<file path="src/rtl/pipeline_hazard_ctrl.sv">
// Hazard controller: load-use stall, two-slot redirect kill, memory freeze.
// Ports: clk/rst, inst_id/inst_ex, redirect_ex, mem_busy, cnt_clr in;
//        stall_if/stall_id/bubble_ex/flush_id/stall_all, hz_state, counters out.
module pipeline_hazard_ctrl #(
  parameter int CNT_W = 32
) (
  input  logic             clk,
  input  logic             rst,
  input  logic [31:0]      inst_id,
  input  logic [31:0]      inst_ex,
  input  logic             redirect_ex,
  input  logic             mem_busy,
  input  logic             cnt_clr,
  output logic             stall_if,
  output logic             stall_id,
  output logic             bubble_ex,
  output logic             flush_id,
  output logic             stall_all,
  output logic [1:0]       hz_state,
  output logic [CNT_W-1:0] cycle_cnt,
  output logic [CNT_W-1:0] instret_cnt,
  output logic [CNT_W-1:0] stall_cnt
);

  localparam logic [1:0] S_RUN   = 2'd0;
  localparam logic [1:0] S_KILL  = 2'd1;
  localparam logic [1:0] S_MWAIT = 2'd2;

  localparam logic [6:0] OP_LOAD   = 7'b0000011;
  localparam logic [6:0] OP_STORE  = 7'b0100011;
  localparam logic [6:0] OP_BRANCH = 7'b1100011;
  localparam logic [6:0] OP_REG    = 7'b0110011;
  localparam logic [6:0] OP_LUI    = 7'b0110111;
  localparam logic [6:0] OP_AUIPC  = 7'b0010111;
  localparam logic [6:0] OP_JAL    = 7'b1101111;

  logic [1:0] sv_state;
  logic [1:0] nxt_state;
  logic [1:0] eff_state;
  logic       v_ex;
  logic       v_mem;

  logic [6:0] op_id;
  logic [6:0] op_ex;
  logic [4:0] rd_ex;
  logic [4:0] rs1_id;
  logic [4:0] rs2_id;
  logic       id_rs1;
  logic       id_rs2;
  logic       load_use;
  logic       unused_bits;

  assign op_id  = inst_id[6:0];
  assign rs1_id = inst_id[19:15];
  assign rs2_id = inst_id[24:20];
  assign op_ex  = inst_ex[6:0];
  assign rd_ex  = inst_ex[11:7];

  assign unused_bits = ^{inst_id[31:25], inst_id[14:7],
                         inst_ex[31:12]};

  assign id_rs1 = !(op_id == OP_LUI || op_id == OP_AUIPC ||
                    op_id == OP_JAL);
  assign id_rs2 = (op_id == OP_REG) || (op_id == OP_STORE) ||
                  (op_id == OP_BRANCH);

  assign load_use = v_ex && (op_ex == OP_LOAD) && (rd_ex != 5'd0) &&
                    ((rd_ex == rs1_id && id_rs1) ||
                     (rd_ex == rs2_id && id_rs2));

  // Leaving MWAIT behaves as the saved state in the same cycle.
  assign eff_state = (hz_state == S_MWAIT) ? sv_state : hz_state;

  logic go;
  logic c_mb;
  logic c_kill;
  logic c_redir;
  logic c_lu;

  assign go      = !rst && !mem_busy;
  assign c_mb    = !rst && mem_busy;
  assign c_kill  = go && (eff_state == S_KILL);
  assign c_redir = go && (eff_state == S_RUN) && redirect_ex && v_ex;
  assign c_lu    = go && (eff_state == S_RUN) && !c_redir && load_use;

  assign stall_all = mem_busy;

  always_comb begin
    stall_if  = 1'b0;
    stall_id  = 1'b0;
    bubble_ex = 1'b0;
    flush_id  = 1'b0;
    nxt_state = S_RUN;
    unique case (1'b1)
      rst: begin
        nxt_state = S_RUN;
      end
      c_mb: begin
        stall_if  = 1'b1;
        stall_id  = 1'b1;
        nxt_state = S_MWAIT;
      end
      c_kill: begin
        flush_id  = 1'b1;
        nxt_state = S_RUN;
      end
      c_redir: begin
        flush_id  = 1'b1;
        nxt_state = S_KILL;
      end
      c_lu: begin
        stall_if  = 1'b1;
        stall_id  = 1'b1;
        bubble_ex = 1'b1;
        nxt_state = S_RUN;
      end
      default: begin
        nxt_state = S_RUN;
      end
    endcase
  end

  always_ff @(posedge clk) begin
    if (rst) begin
      hz_state <= S_RUN;
      sv_state <= S_RUN;
      v_ex     <= 1'b0;
      v_mem    <= 1'b0;
    end else begin
      hz_state <= nxt_state;
      if (mem_busy && hz_state != S_MWAIT)
        sv_state <= hz_state;
      if (!mem_busy) begin
        v_mem <= v_ex;
        v_ex  <= !(flush_id | bubble_ex);
      end
    end
  end

  always_ff @(posedge clk) begin
    if (rst || cnt_clr) begin
      cycle_cnt   <= '0;
      instret_cnt <= '0;
      stall_cnt   <= '0;
    end else begin
      cycle_cnt <= cycle_cnt + CNT_W'(1);
      if (v_mem && !mem_busy)
        instret_cnt <= instret_cnt + CNT_W'(1);
      if (stall_if)
        stall_cnt <= stall_cnt + CNT_W'(1);
    end
  end

endmodule

</file>
<file path="config.mk">
export PLATFORM = ihp-sg13g2
export DESIGN_NAME = pipeline_hazard_ctrl
export DESIGN_NICKNAME = d
export VERILOG_FILES = /design/src/rtl/pipeline_hazard_ctrl.sv
export SDC_FILE = /design/constraint.sdc
export NUM_CORES = 1
export LEC_CHECK = 0
export ABC_AREA = 1
export BUFFER_PORTS_ARGS = -buffer_cell sg13g2_buf_2
export CORE_MARGIN = 20
export CORE_UTILIZATION = 40
export DETAILED_ROUTE_END_ITERATION = 7
export PLACE_DENSITY = 0.65
export REMOVE_ABC_BUFFERS = 1
export SYNTH_ARGS = -nofsm -noshare
export SYNTH_HDL_FRONTEND = slang
export SYNTH_SLANG_ARGS = --single-unit
</file>
<file path="constraint.sdc">
create_clock -name clk -period 3.3 [get_ports clk]
set_clock_uncertainty 0.05 [all_clocks]
set_input_delay 0.66 -clock clk [delete_from_list [all_inputs] [get_ports clk]]
set_output_delay 0.66 -clock clk [all_outputs]
set_load 0.03 [all_outputs]
</file>
======== Yosys cells after proc, flatten, opt, wreduce, memory -nomap -nowiden ========
Cells that the tools add are included.
operators by class
  add/sub/neg operators ................... 3
  eq/ne operators ......................... 12
  multiplexer cells ....................... 5
  bitwise gates (word level) .............. 1
  reductions and logical operators ........ 30
operators with widths
  operator               count
  $add 32x1->32 const B  3
  $eq 7x6->1 const B     3
  $logic_and 1x1->1      15
  $eq 7x7->1 const B     2
  $eq 5x5->1             2
  $eq 7x2->1 const B     1
  $eq 7x5->1 const B     1
  $logic_or 1x1->1       6
  $logic_not 1->1        5
  $reduce_bool 5->1      1
  $pmux 2 s2             1
  $reduce_or 2->1        2
  $mux 1                 3
  $eq 2x1->1 const B     1
  $eq 2x2->1 const B     1
  $logic_not 2->1        1
  $mux 2                 1
  $ne 2x2->1 const B     1
  $or 1x1->1             1
word-level totals
  bits in registers ....................... 102
  output and inout bits ................... 103

======== Longest topological paths before layout ========
Gate-level depths: netlist (run 1).
  depth after elaboration ................. 12
  mapped depth ............................ 24

======== Worst setup path after synthesis (run 1) ========
OpenSTA, ideal clock, no wires.
  kind .................................... in2reg
  start point ............................. input port mem_busy
  end point ............................... register stall_cnt[13]
  data arrival time ....................... 2.348 ns
  required time ........................... 3.120 ns
  slack ................................... 0.772 ns
  stages on the path ...................... 21
  path buffers ............................ 0
  cell sequence ........................... inv_1 -> nand3_1 -> nor2b_1 -> nand3_1 -> nor2b_1 -> nand3b_1 -> inv_2 -> nor2_2 -> nor4_2 -> nand2_1 -> nor2b_2 -> nand2_2 -> nor2b_2 -> nand2_2 -> nor2_2 -> nand2_2 -> nor2b_2 -> nand2_1 -> nor2b_1 -> nor2_1 -> nor3_1
between the ends
  longest elaborated chain between the ends .. 10
ends and longest elaborated chain
  item                                  line    source
  start, declared                       12      input logic mem_busy,
  $logic_not 1->1                       80      assign go = !rst && !mem_busy;
  $logic_and 1x1->1                     80
  $logic_and 1x1->1                     83, 84
  $logic_and 1x1->1 (2 in a row)        83      assign c_redir = go && (eff_state == S_RUN) && redirect_ex && v_ex;
  $logic_not 1->1                       84      assign c_lu = go && (eff_state == S_RUN) && !c_redir && load_use;
  $logic_and 1x1->1 (2 in a row)        84
  $reduce_or 2->1 (no source line) (*)  -
  $mux 1 (*)                            94      unique case (1'b1)
  end signal, assigned                  150     stall_cnt <= stall_cnt + CNT_W'(1);
  end, declared                         22      output logic [CNT_W-1:0] stall_cnt
Every way passes the cells marked *; elsewhere a longest branch is shown, timed or not.
A chain may end at the register's enable or synchronous reset.

==> flow_summary.yaml, run 1 <==
power:
  total_power_mw: 2.859
  vdd_ir_drop_max_mv: 3.888
  p_per_area_nw_per_um2: 239.2
  cellLeakagePower_nw: 694.5
drt:
  drc: 0
  via_count: 4324
  finalWirelength_um: 18390
  metal3_length_um: 7246
  wl_metal4_um: 256
  avgRoutedWirePerCell_um: 21.41
  drt_iter0_drc: 191
  ant_nets: 0
  wl_metal2_um: 10890
  drtPass1Iterations: 4
  routed_via_density: 5.034
yosys:
  syn_area_per_cell_um2: 15.46
  netlist_area_um2: 9166
  synth_cell_types: 28
  ys_ff_latch: 102
  synth_top_area_share_pct: 54.51
  synth-seq-area-share_pct: 54.51
  ys_top_cells_by_area: "dfrbpq_1 (55%), nor3_1 (9.4%), nor2_1 (8.0%)"
  yosys.area.top_type: "dfrbpq_1"
  synth_ff_type: "dfrbpq_1"
  synth_cells: 593
  yosys_warnings: 1
worst_hold_path:
  whs_endpoint: "sv_state[1]"
  min_path_type: "reg2reg"
  min-delay-start: "sv_state[1]"
  hold_depth: 2
worst_setup_path:
  reg2regPathDepth: 14
  start_kind: "primary input"
  cp.required_ns: 3.41
  crit_arrival_ns: 2.74
  r2r_start: "cycle_cnt[0]"
  critical_path.max_fanout: 4
  worstSetupPathType: "in2reg"
  r2r_slack_ns: 0.77
  endpoint_kind: "flip-flop"
  r2r_end: "cycle_cnt[31]"
clocking:
  cts_tree: "built"
  numCtsBuffers: 17
  path_clk_slew_ns: 0.03
  clkLatencyLatePin_ns: 0.30
  clock_sinks: 102
  htreeDepth: 4
  cts_buffer_depth: 2
  ctsResizeCount: 0
  ctsHoldBuffers: 0
  cts_setup_buffers: 0
  cts_root_buf: "buf_8"
placed_design:
  dp.cells: 832
  place_hpwl_um: 15130
  gp_congestion: 0.5116
  io_buffer_count: 136
run_status:
  status: "finished, violations left"
  violations: "fanout limit"
cells_and_area:
  final_common_cell: "buf_2"
  final_net_count: 920
  layout_common_cells: "buf_2 (136), dfrbpq_1 (102), tiehi (102), nor2_1 (101), inv_1 (99)"
  fillers: 1311
  drive_gt1_share_pct: 23.75
  diodes: 0
  layout.cells.non_filler: 859
  area_growth_pct: 30.38
global_route:
  grt_use_metal3_pct: 9.956
  globalRoute.totalOverflow: 0
  antenna_found_initial: 0
  grt_use_metal2_pct: 18.84
  metal4_usage_pct: 0.1106
  grtUsageTotal_pct: 6.962
  grt_pass1_wl_um: 29120
  grt_max_degree: 17
  grt_pass1_vias: 4565
  grt_most_used_layer: "Metal2"
sta:
  fmax_ghz: 0.3808
  finalHoldViolCount: 0
  slew_headroom_pct: 90.36
  drv_fanout: 1
  worst_pin_slew_ns: 0.2417
  finalSetupViolCount: 0
  period_minus_slack_ns: 2.626
  fin_tns_setup_ns: 0
  drv_slew: 0
  fin_crit_sh_pct: 79.58
  rsz0062_at_grt: "false"
die:
  start_util_pct: 41.12
  dieHeight_um: 191.4
  core_region_area_um2: 22290
  die_area_um2: 36630
  num_rows: 39
  die_width_um: 191.4
  tap_cells: 0
  io_pins: 172
run:
  cap_violations: 0
==> cell usage after synthesis, drive strengths merged, types with 2 or more instances <==
cell	number
a22oi	3
nand4	20
nand3b	2
dfrbpq	102
nor4	9
inv	90
and2	6
nor2	109
nand2b	4
nand3	17
a21oi	17
xor2	3
buf	12
nor3	98
o21ai	11
nor2b	26
nand2	53
xnor2	8
==> worst max-delay path, cell delays in order <==
cell and delay, ns:
buf_2 0.08, nor2_1 0.16, nand2_2 0.10, nor2b_2 0.08, nand2_2 0.06, nor2b_2 0.09, nand2_2 0.08, nor2b_2 0.08
nand2_2 0.07, nor2b_2 0.10, nand2_2 0.09, nor2_2 0.08, nand3_1 0.12, nor2b_2 0.10, nand2_2 0.09, nor2_2 0.06
nand2_2 0.06, nor2b_2 0.10, nand2b_2 0.07, nor2b_2 0.08, nand2_2 0.08, nor2b_1 0.09, nor2_1 0.05, nor3_1 0.09
==> state kept, by name, summed over array words and instances, names as in the netlist <==
signal	count
instret_cnt	32
stall_cnt	32
v_mem	1
cycle_cnt	32
hz_state	2
sv_state	2
v_ex	1
==> layer usage <==
layer,vias to the layer above,share of wire [%]
Metal4,0,1.4
Metal3,51,39
Metal5,-,0
Metal1,2440,-
Metal2,1833,59
==> worst max path at each step <==
stage / end / from / cells past startpoint
finish: instret_cnt[26] / mem_busy / 24
global route: stall_cnt[31] / mem_busy / 22
CTS: instret_cnt[26] / mem_busy / 24
detailed placement: instret_cnt[26] / mem_busy / 24
global placement: stall_cnt[31] / mem_busy / 22
floorplan: stall_cnt[13] / mem_busy / 21
==> final cells by class <==
class,instances,area [um2],share of cell area (%)
multi-input combinational,388,3583,29.98
sequential,102,4997,41.81
clock buffer,17,749.3,6.270
tie,102,740.3,6.194
clock inverter,10,54.43,0.4554
timing repair buffer,150,1335,11.17
inverter,90,491.7,4.114
==> power by group <==
part           switching, mW  internal [mW]
Sequential           0.00252           1.68
Combinational         0.0493         0.0233
Clock                  0.369          0.735
Total                  0.421           2.44
==> metrics by stage <==
| stage | util, % | hold WS, ns | instance area (um2) | setup slack [ns] |
|---|---|---|---|---|
| finish | 53.62 | 0.2445 | 11950 | 0.6738 |
| global route | 53.62 | 0.2809 | 11950 | 0.4396 |
| CTS | 53.62 | 0.2486 | 11950 | 0.6898 |
| detailed placement | 50.01 | 0.2402 | 11150 | 0.3739 |
| global placement | 50.01 | 0.2364 | 11150 | 0.4609 |
| floorplan | - | 0.2214 | 9812 | 0.7381 |
==> cells by family (layout without fill, tap and decap cells) <==
group / count (synthesis) / count (layout) / share of synthesized area (%)
xor gates and xnor gates: 11 / 11 / 1.742
and+or+nand+nor: 345 / 345 / 34.09
other: 1 / 102 / 0.07918
AOI/OAI and AO/OA: 32 / 32 / 3.265
buffers and inverters: 102 / 267 / 6.314
DFF: 102 / 102 / 54.51
Note: power is estimated with default switching activity, not from simulation.
==> run 2, diff against run 1 <==
--- a/config.mk
+++ b/config.mk
@@ -5,12 +5,12 @@
 export SDC_FILE = /design/constraint.sdc
 export NUM_CORES = 1
 export LEC_CHECK = 0
-export ABC_AREA = 1
+export ABC_AREA = 0
 export BUFFER_PORTS_ARGS = -buffer_cell sg13g2_buf_2
 export CORE_MARGIN = 20
 export CORE_UTILIZATION = 40
 export DETAILED_ROUTE_END_ITERATION = 7
-export PLACE_DENSITY = 0.65
+export PLACE_DENSITY = 0.67
 export REMOVE_ABC_BUFFERS = 1
 export SYNTH_ARGS = -nofsm -noshare
 export SYNTH_HDL_FRONTEND = slang
==> constraint.sdc (replaced) <==
create_clock -name clk -period 2.17 [get_ports clk]
set_clock_uncertainty 0.05 [all_clocks]
set_input_delay 0.434 -clock clk [delete_from_list [all_inputs] [get_ports clk]]
set_output_delay 0.434 -clock clk [all_outputs]
set_load 0.03 [all_outputs]
==> flow_summary.yaml, run 2 <==
run_status:
  status: "finished, violations left"
  violations: "fanout limit"
worst_setup_path:
  cp.required_ns: 1.69
  crit_arrival_ns: 1.37
  start_kind: "flip-flop"
  startpoint: "hz_state[0]"
  worstSetupPathType: "reg2out"
  r2r_start: "cycle_cnt[0]"
  endpoint_kind: "output pin"
  critical_path.max_fanout: 6
drt:
  drtPass1Iterations: 6
  drt_iter0_drc: 216
  avgRoutedWirePerCell_um: 22.05
  drc: 0
  ant_nets: 0
  via_count: 4439
  finalWirelength_um: 18520
  routed_via_density: 5.285
clocking:
  numCtsBuffers: 17
  clock_sinks: 102
  ctsResizeCount: 0
  ctsHoldBuffers: 0
  cts_tree: "built"
  htreeDepth: 4
  cts_buffer_depth: 2
  path_clk_slew_ns: 0.03
  cts_root_buf: "buf_8"
  clkLatencyLatePin_ns: 0.31
  cts_setup_buffers: 0
sta:
  fin_crit_sh_pct: 85.40
  rsz0062_at_grt: "false"
  finalHoldViolCount: 0
  period_minus_slack_ns: 1.853
  drv_fanout: 1
  drv_slew: 0
  finalSetupViolCount: 0
  worst_pin_slew_ns: 0.3131
  fmax_ghz: 0.5396
  slew_headroom_pct: 87.51
global_route:
  grt_use_metal2_pct: 16.37
  grt_pass1_wl_um: 29070
  grt_use_metal3_pct: 10.41
  grt_pass1_vias: 4588
  grt_max_degree: 17
  grt_most_used_layer: "Metal2"
  metal4_usage_pct: 0
  antenna_found_initial: 0
  globalRoute.totalOverflow: 0
  grtUsageTotal_pct: 6.533
worst_hold_path:
  min_path_type: "reg2reg"
  min-delay-start: "v_mem"
cells_and_area:
  top_regs: "cycle_cnt: 32 flops, instret_cnt: 32 flops, stall_cnt: 32 flops"
  multi_input_comb_area_um2: 4258
  drive_gt1_share_pct: 19.64
  final-seq-area_um2: 4997
  layout_common_cells: "buf_2 (139), dfrbpq_1 (102), tiehi (102), nor2_1 (84), xor2_1 (44)"
  layout.cells.non_filler: 840
  area_growth_pct: 28.19
  final_util_pct: 52.94
  final_net_count: 901
  diodes: 0
  fillers: 1341
  final_common_cell: "buf_2"
power:
  vdd_ir_drop_max_mv: 3.746
  cellLeakagePower_nw: 748.0
  p_per_area_nw_per_um2: 350.2
yosys:
  yosys_warnings: 1
  yosys.area.top_type: "dfrbpq_1"
  syn_area_per_cell_um2: 16.81
  netlist_area_um2: 9682
  ys_ff_latch: 102
  synth_cell_types: 33
  synth_ff_type: "dfrbpq_1"
  ys_top_cells_by_area: "dfrbpq_1 (52%), xor2_1 (6.6%), nor2_1 (6.3%)"
  synth_most_common_cell: "dfrbpq_1"
  synth-seq-area-share_pct: 51.61
  synth_top_area_share_pct: 51.61
  synth_common_cells: "dfrbpq_1 (102), nor2_1 (84), xor2_1 (44)"
  synth_cells: 576
die:
  die_width_um: 195.6
  core_region_area_um2: 23440
  dieHeight_um: 195.6
  io_pins: 172
  tap_cells: 0
  start_util_pct: 41.30
  die_area_um2: 38250
  num_rows: 40
run:
  cap_violations: 0
placed_design:
  gp_congestion: 0.5780
  io_buffer_count: 136
  dp.cells: 813
  place_hpwl_um: 14940
run 2: cell count changes after synthesis, moves of 13 or more:
cell	delta
nor2b_2	-15
buf_1	+13
nor3_1	-85
xor2_1	+41
or3_1	+14
a21oi_1	+17
nand3_1	+20
xnor2_1	+22
inv_1	-66
nand2_2	-18
o21ai_1	+20
nor2_1	-17
run 2: final timing paths:
check / depth (start not counted) / slack, ns / to
max reg2reg: 8 / 0.40 / cycle_cnt[31]
min: 2 / 0.25 / v_mem
max: 6 / 0.32 / stall_if
min reg2reg: 2 / 0.25 / v_mem
run 2: worst max-delay path: stages, from the launching register on:
cell      delay [ns]
dfrbpq_1        0.22
nor3_1          0.17
nand2_1         0.13
nor2_1          0.07
nand3_1         0.11
o21ai_1         0.18
buf_2           0.17
run 2: report_power, final:
group | switching [mW] | total [mW] | internal (mW)
Combinational | 0.0726 | 0.113 | 0.0403
Clock | 0.558 | 1.68 | 1.12
Sequential | 0.00475 | 2.56 | 2.55
Total | 0.636 | 4.35 | 3.71
run 2: final cells by class:
cell class / instances / area share [%]
Multi-Input combinational cell: 417 / 34.31
Clock buffer: 17 / 6.038
Timing Repair Buffer: 169 / 11.97
Tie cell: 102 / 5.965
Clock inverter: 10 / 0.4386
Inverter: 23 / 1.009
Sequential cell: 102 / 40.26
run 2: logic make-up after synthesis:
| family | synth area share (%) |
|---|---|
| AOI/OAI and AO/OA | 6.484 |
| xor gates and xnor gates | 11.09 |
| buffers and inverters | 4.329 |
| DFF | 51.61 |
| muxes | 0.3748 |
| other | 0.07496 |
| and+or+nand+nor | 26.03 |
run 2: routing by layer:
| metal | vias to the layer above | share of wire [%] | wire [um] |
|---|---|---|---|
| Metal1 | 2440 | - | - |
| Metal2 | 1958 | 55 | 10160 |
| Metal3 | 41 | 44 | 8208 |
| Metal4 | 0 | 0.82 | 151 |
| Metal5 | - | 0 | 0 |
run 2: through the flow:
| stage | setup TNS [ns] | power, mW | instance area, um2 | hold slack (ns) | setup slack (ns) |
|---|---|---|---|---|---|
| after floorplan | -0.2396 | 2.637 | 10120 | 0.2149 | -0.04302 |
| after global placement | 0 | 2.688 | 11610 | 0.2317 | 0.2577 |
| after detailed placement | 0 | 2.690 | 11610 | 0.2436 | 0.1983 |
| after CTS | 0 | 4.385 | 12410 | 0.2520 | 0.3144 |
| after global routing | 0 | 4.476 | 12410 | 0.2523 | 0.1438 |
| final | 0 | 4.347 | 12410 | 0.2461 | 0.3168 |
==> run 3, diff against run 2 <==
--- a/config.mk
+++ b/config.mk
@@ -6,10 +6,12 @@
 export NUM_CORES = 1
 export LEC_CHECK = 0
 export ABC_AREA = 0
+export ABC_CLOCK_PERIOD_IN_PS = 2170
 export BUFFER_PORTS_ARGS = -buffer_cell sg13g2_buf_2
 export CORE_MARGIN = 20
 export CORE_UTILIZATION = 40
 export DETAILED_ROUTE_END_ITERATION = 7
+export MAX_ROUTING_LAYER = Metal4
 export PLACE_DENSITY = 0.67
 export REMOVE_ABC_BUFFERS = 1
 export SYNTH_ARGS = -nofsm -noshare
==> flow_summary.yaml, run 3 (same netlist as run 2, synthesis figures left out) <==
sta:
  worst_pin_slew_ns: 0.3177
  fmax_ghz: 0.5424
  rsz0062_at_grt: "false"
  drv_slew: 0
  finalSetupViolCount: 0
  finalHoldViolCount: 0
  whs_ns: 0.2486
  fin_crit_sh_pct: 84.96
  drv_fanout: 1
  slew_headroom_pct: 87.33
  period_minus_slack_ns: 1.844
drt:
  drt_iter0_drc: 229
  wl_metal2_um: 10150
  finalWirelength_um: 18500
  via_count: 4429
  metal3_length_um: 8215
  drc: 0
  ant_nets: 0
  drtPass1Iterations: 4
  wl_metal4_um: 135
  routed_via_density: 5.273
  avgRoutedWirePerCell_um: 22.03
global_route:
  grtUsageTotal_pct: 9.095
  grt_max_degree: 17
  grt_pass1_vias: 4613
  antenna_found_initial: 0
  grt_pass1_wl_um: 29160
  globalRoute.totalOverflow: 0
placed_design:
  gp_congestion: 0.7112
  io_buffer_count: 136
  place_hpwl_um: 14940
  dp.cells: 813
cells_and_area:
  diodes: 0
  final-seq-area_um2: 4997
  final_common_cell: "buf_2"
  top_regs: "cycle_cnt: 32 flops, instret_cnt: 32 flops, stall_cnt: 32 flops"
  layout_common_cells: "buf_2 (139), dfrbpq_1 (102), tiehi (102), nor2_1 (84), xor2_1 (44)"
  multi_input_comb_area_um2: 4258
  drive_gt1_share_pct: 19.64
  final_net_count: 901
  area_growth_pct: 28.19
  layout.cells.non_filler: 840
  fillers: 1341
worst_setup_path:
  worstSetupPathType: "reg2out"
  start_kind: "flip-flop"
  crit_arrival_ns: 1.36
  critical_path.max_fanout: 6
  endpoint_kind: "output pin"
  cp.required_ns: 1.69
die:
  die_width_um: 195.6
  die_area_um2: 38250
  tap_cells: 0
  io_pins: 172
  start_util_pct: 41.30
  num_rows: 40
  core_region_area_um2: 23440
  dieHeight_um: 195.6
power:
  vdd_ir_drop_max_mv: 3.746
  p_per_area_nw_per_um2: 350.3
  cellLeakagePower_nw: 748.0
run_status:
  status: "finished, violations left"
  violations: "fanout limit"
clocking:
  path_clk_slew_ns: 0.03
  cts_setup_buffers: 0
  htreeDepth: 4
  ctsHoldBuffers: 0
  cts_root_buf: "buf_8"
  numCtsBuffers: 17
  clock_sinks: 102
  clkLatencyLatePin_ns: 0.30
  cts_buffer_depth: 2
  cts_tree: "built"
  ctsResizeCount: 0
run:
  cap_violations: 0
worst_hold_path:
  min_path_type: "reg2reg"
[run 3: cell counts in the layout (fill, tap and decap cells not counted)]
Identical to the previous run, type by type.
[run 3: worst paths after layout]
path,slack [ns],cells past startpoint,endpoint,startpoint
max,0.33,6,stall_if,hz_state[0]
min,0.25,2,v_mem,v_mem
max reg2reg,0.40,8,cycle_cnt[31],cycle_cnt[0]
min reg2reg,0.25,2,v_mem,v_mem
[run 3: worst max-delay path, stage by stage, from the launching register on]
cell and delay, ns:
dfrbpq_1 0.22, nor3_1 0.17, nand2_1 0.13, nor2_1 0.07
nand3_1 0.11, o21ai_1 0.18, buf_2 0.17
[run 3: final cells by class]
type	instances	area share, %
clock inverters	10	0.4386
inverters	23	1.009
repair buffers	169	11.97
tie cells	102	5.965
clock buffers	17	6.038
flip-flops and latches	102	40.26
multi-input cells	417	34.31
[run 3: stage by stage]
step	util (%)	power, mW	setup TNS, ns	setup WS [ns]	cell area, um2
final	52.94	4.347	0	0.3263	12410
after global routing	52.94	4.475	0	0.1681	12410
after CTS	52.94	4.385	0	0.3144	12410
after detailed placement	49.51	2.690	0	0.1983	11610
after global placement	49.51	2.688	0	0.2577	11610
after floorplan	-	2.637	-0.2396	-0.04302	10120
[run 3: routing by layer]
layer,up-vias,track usage (%),part of all wire (%)
Metal3,34,10.49,44
Metal1,2442,-,-
Metal5,-,-,0
Metal4,0,0,0.73
Metal2,1953,16.38,55
[run 3: where the power goes]
group	switching [mW]	total, mW	internal [mW]
clock	0.559	1.68	1.12
sequential	0.00469	2.56	2.55
combinational	0.0725	0.113	0.0403
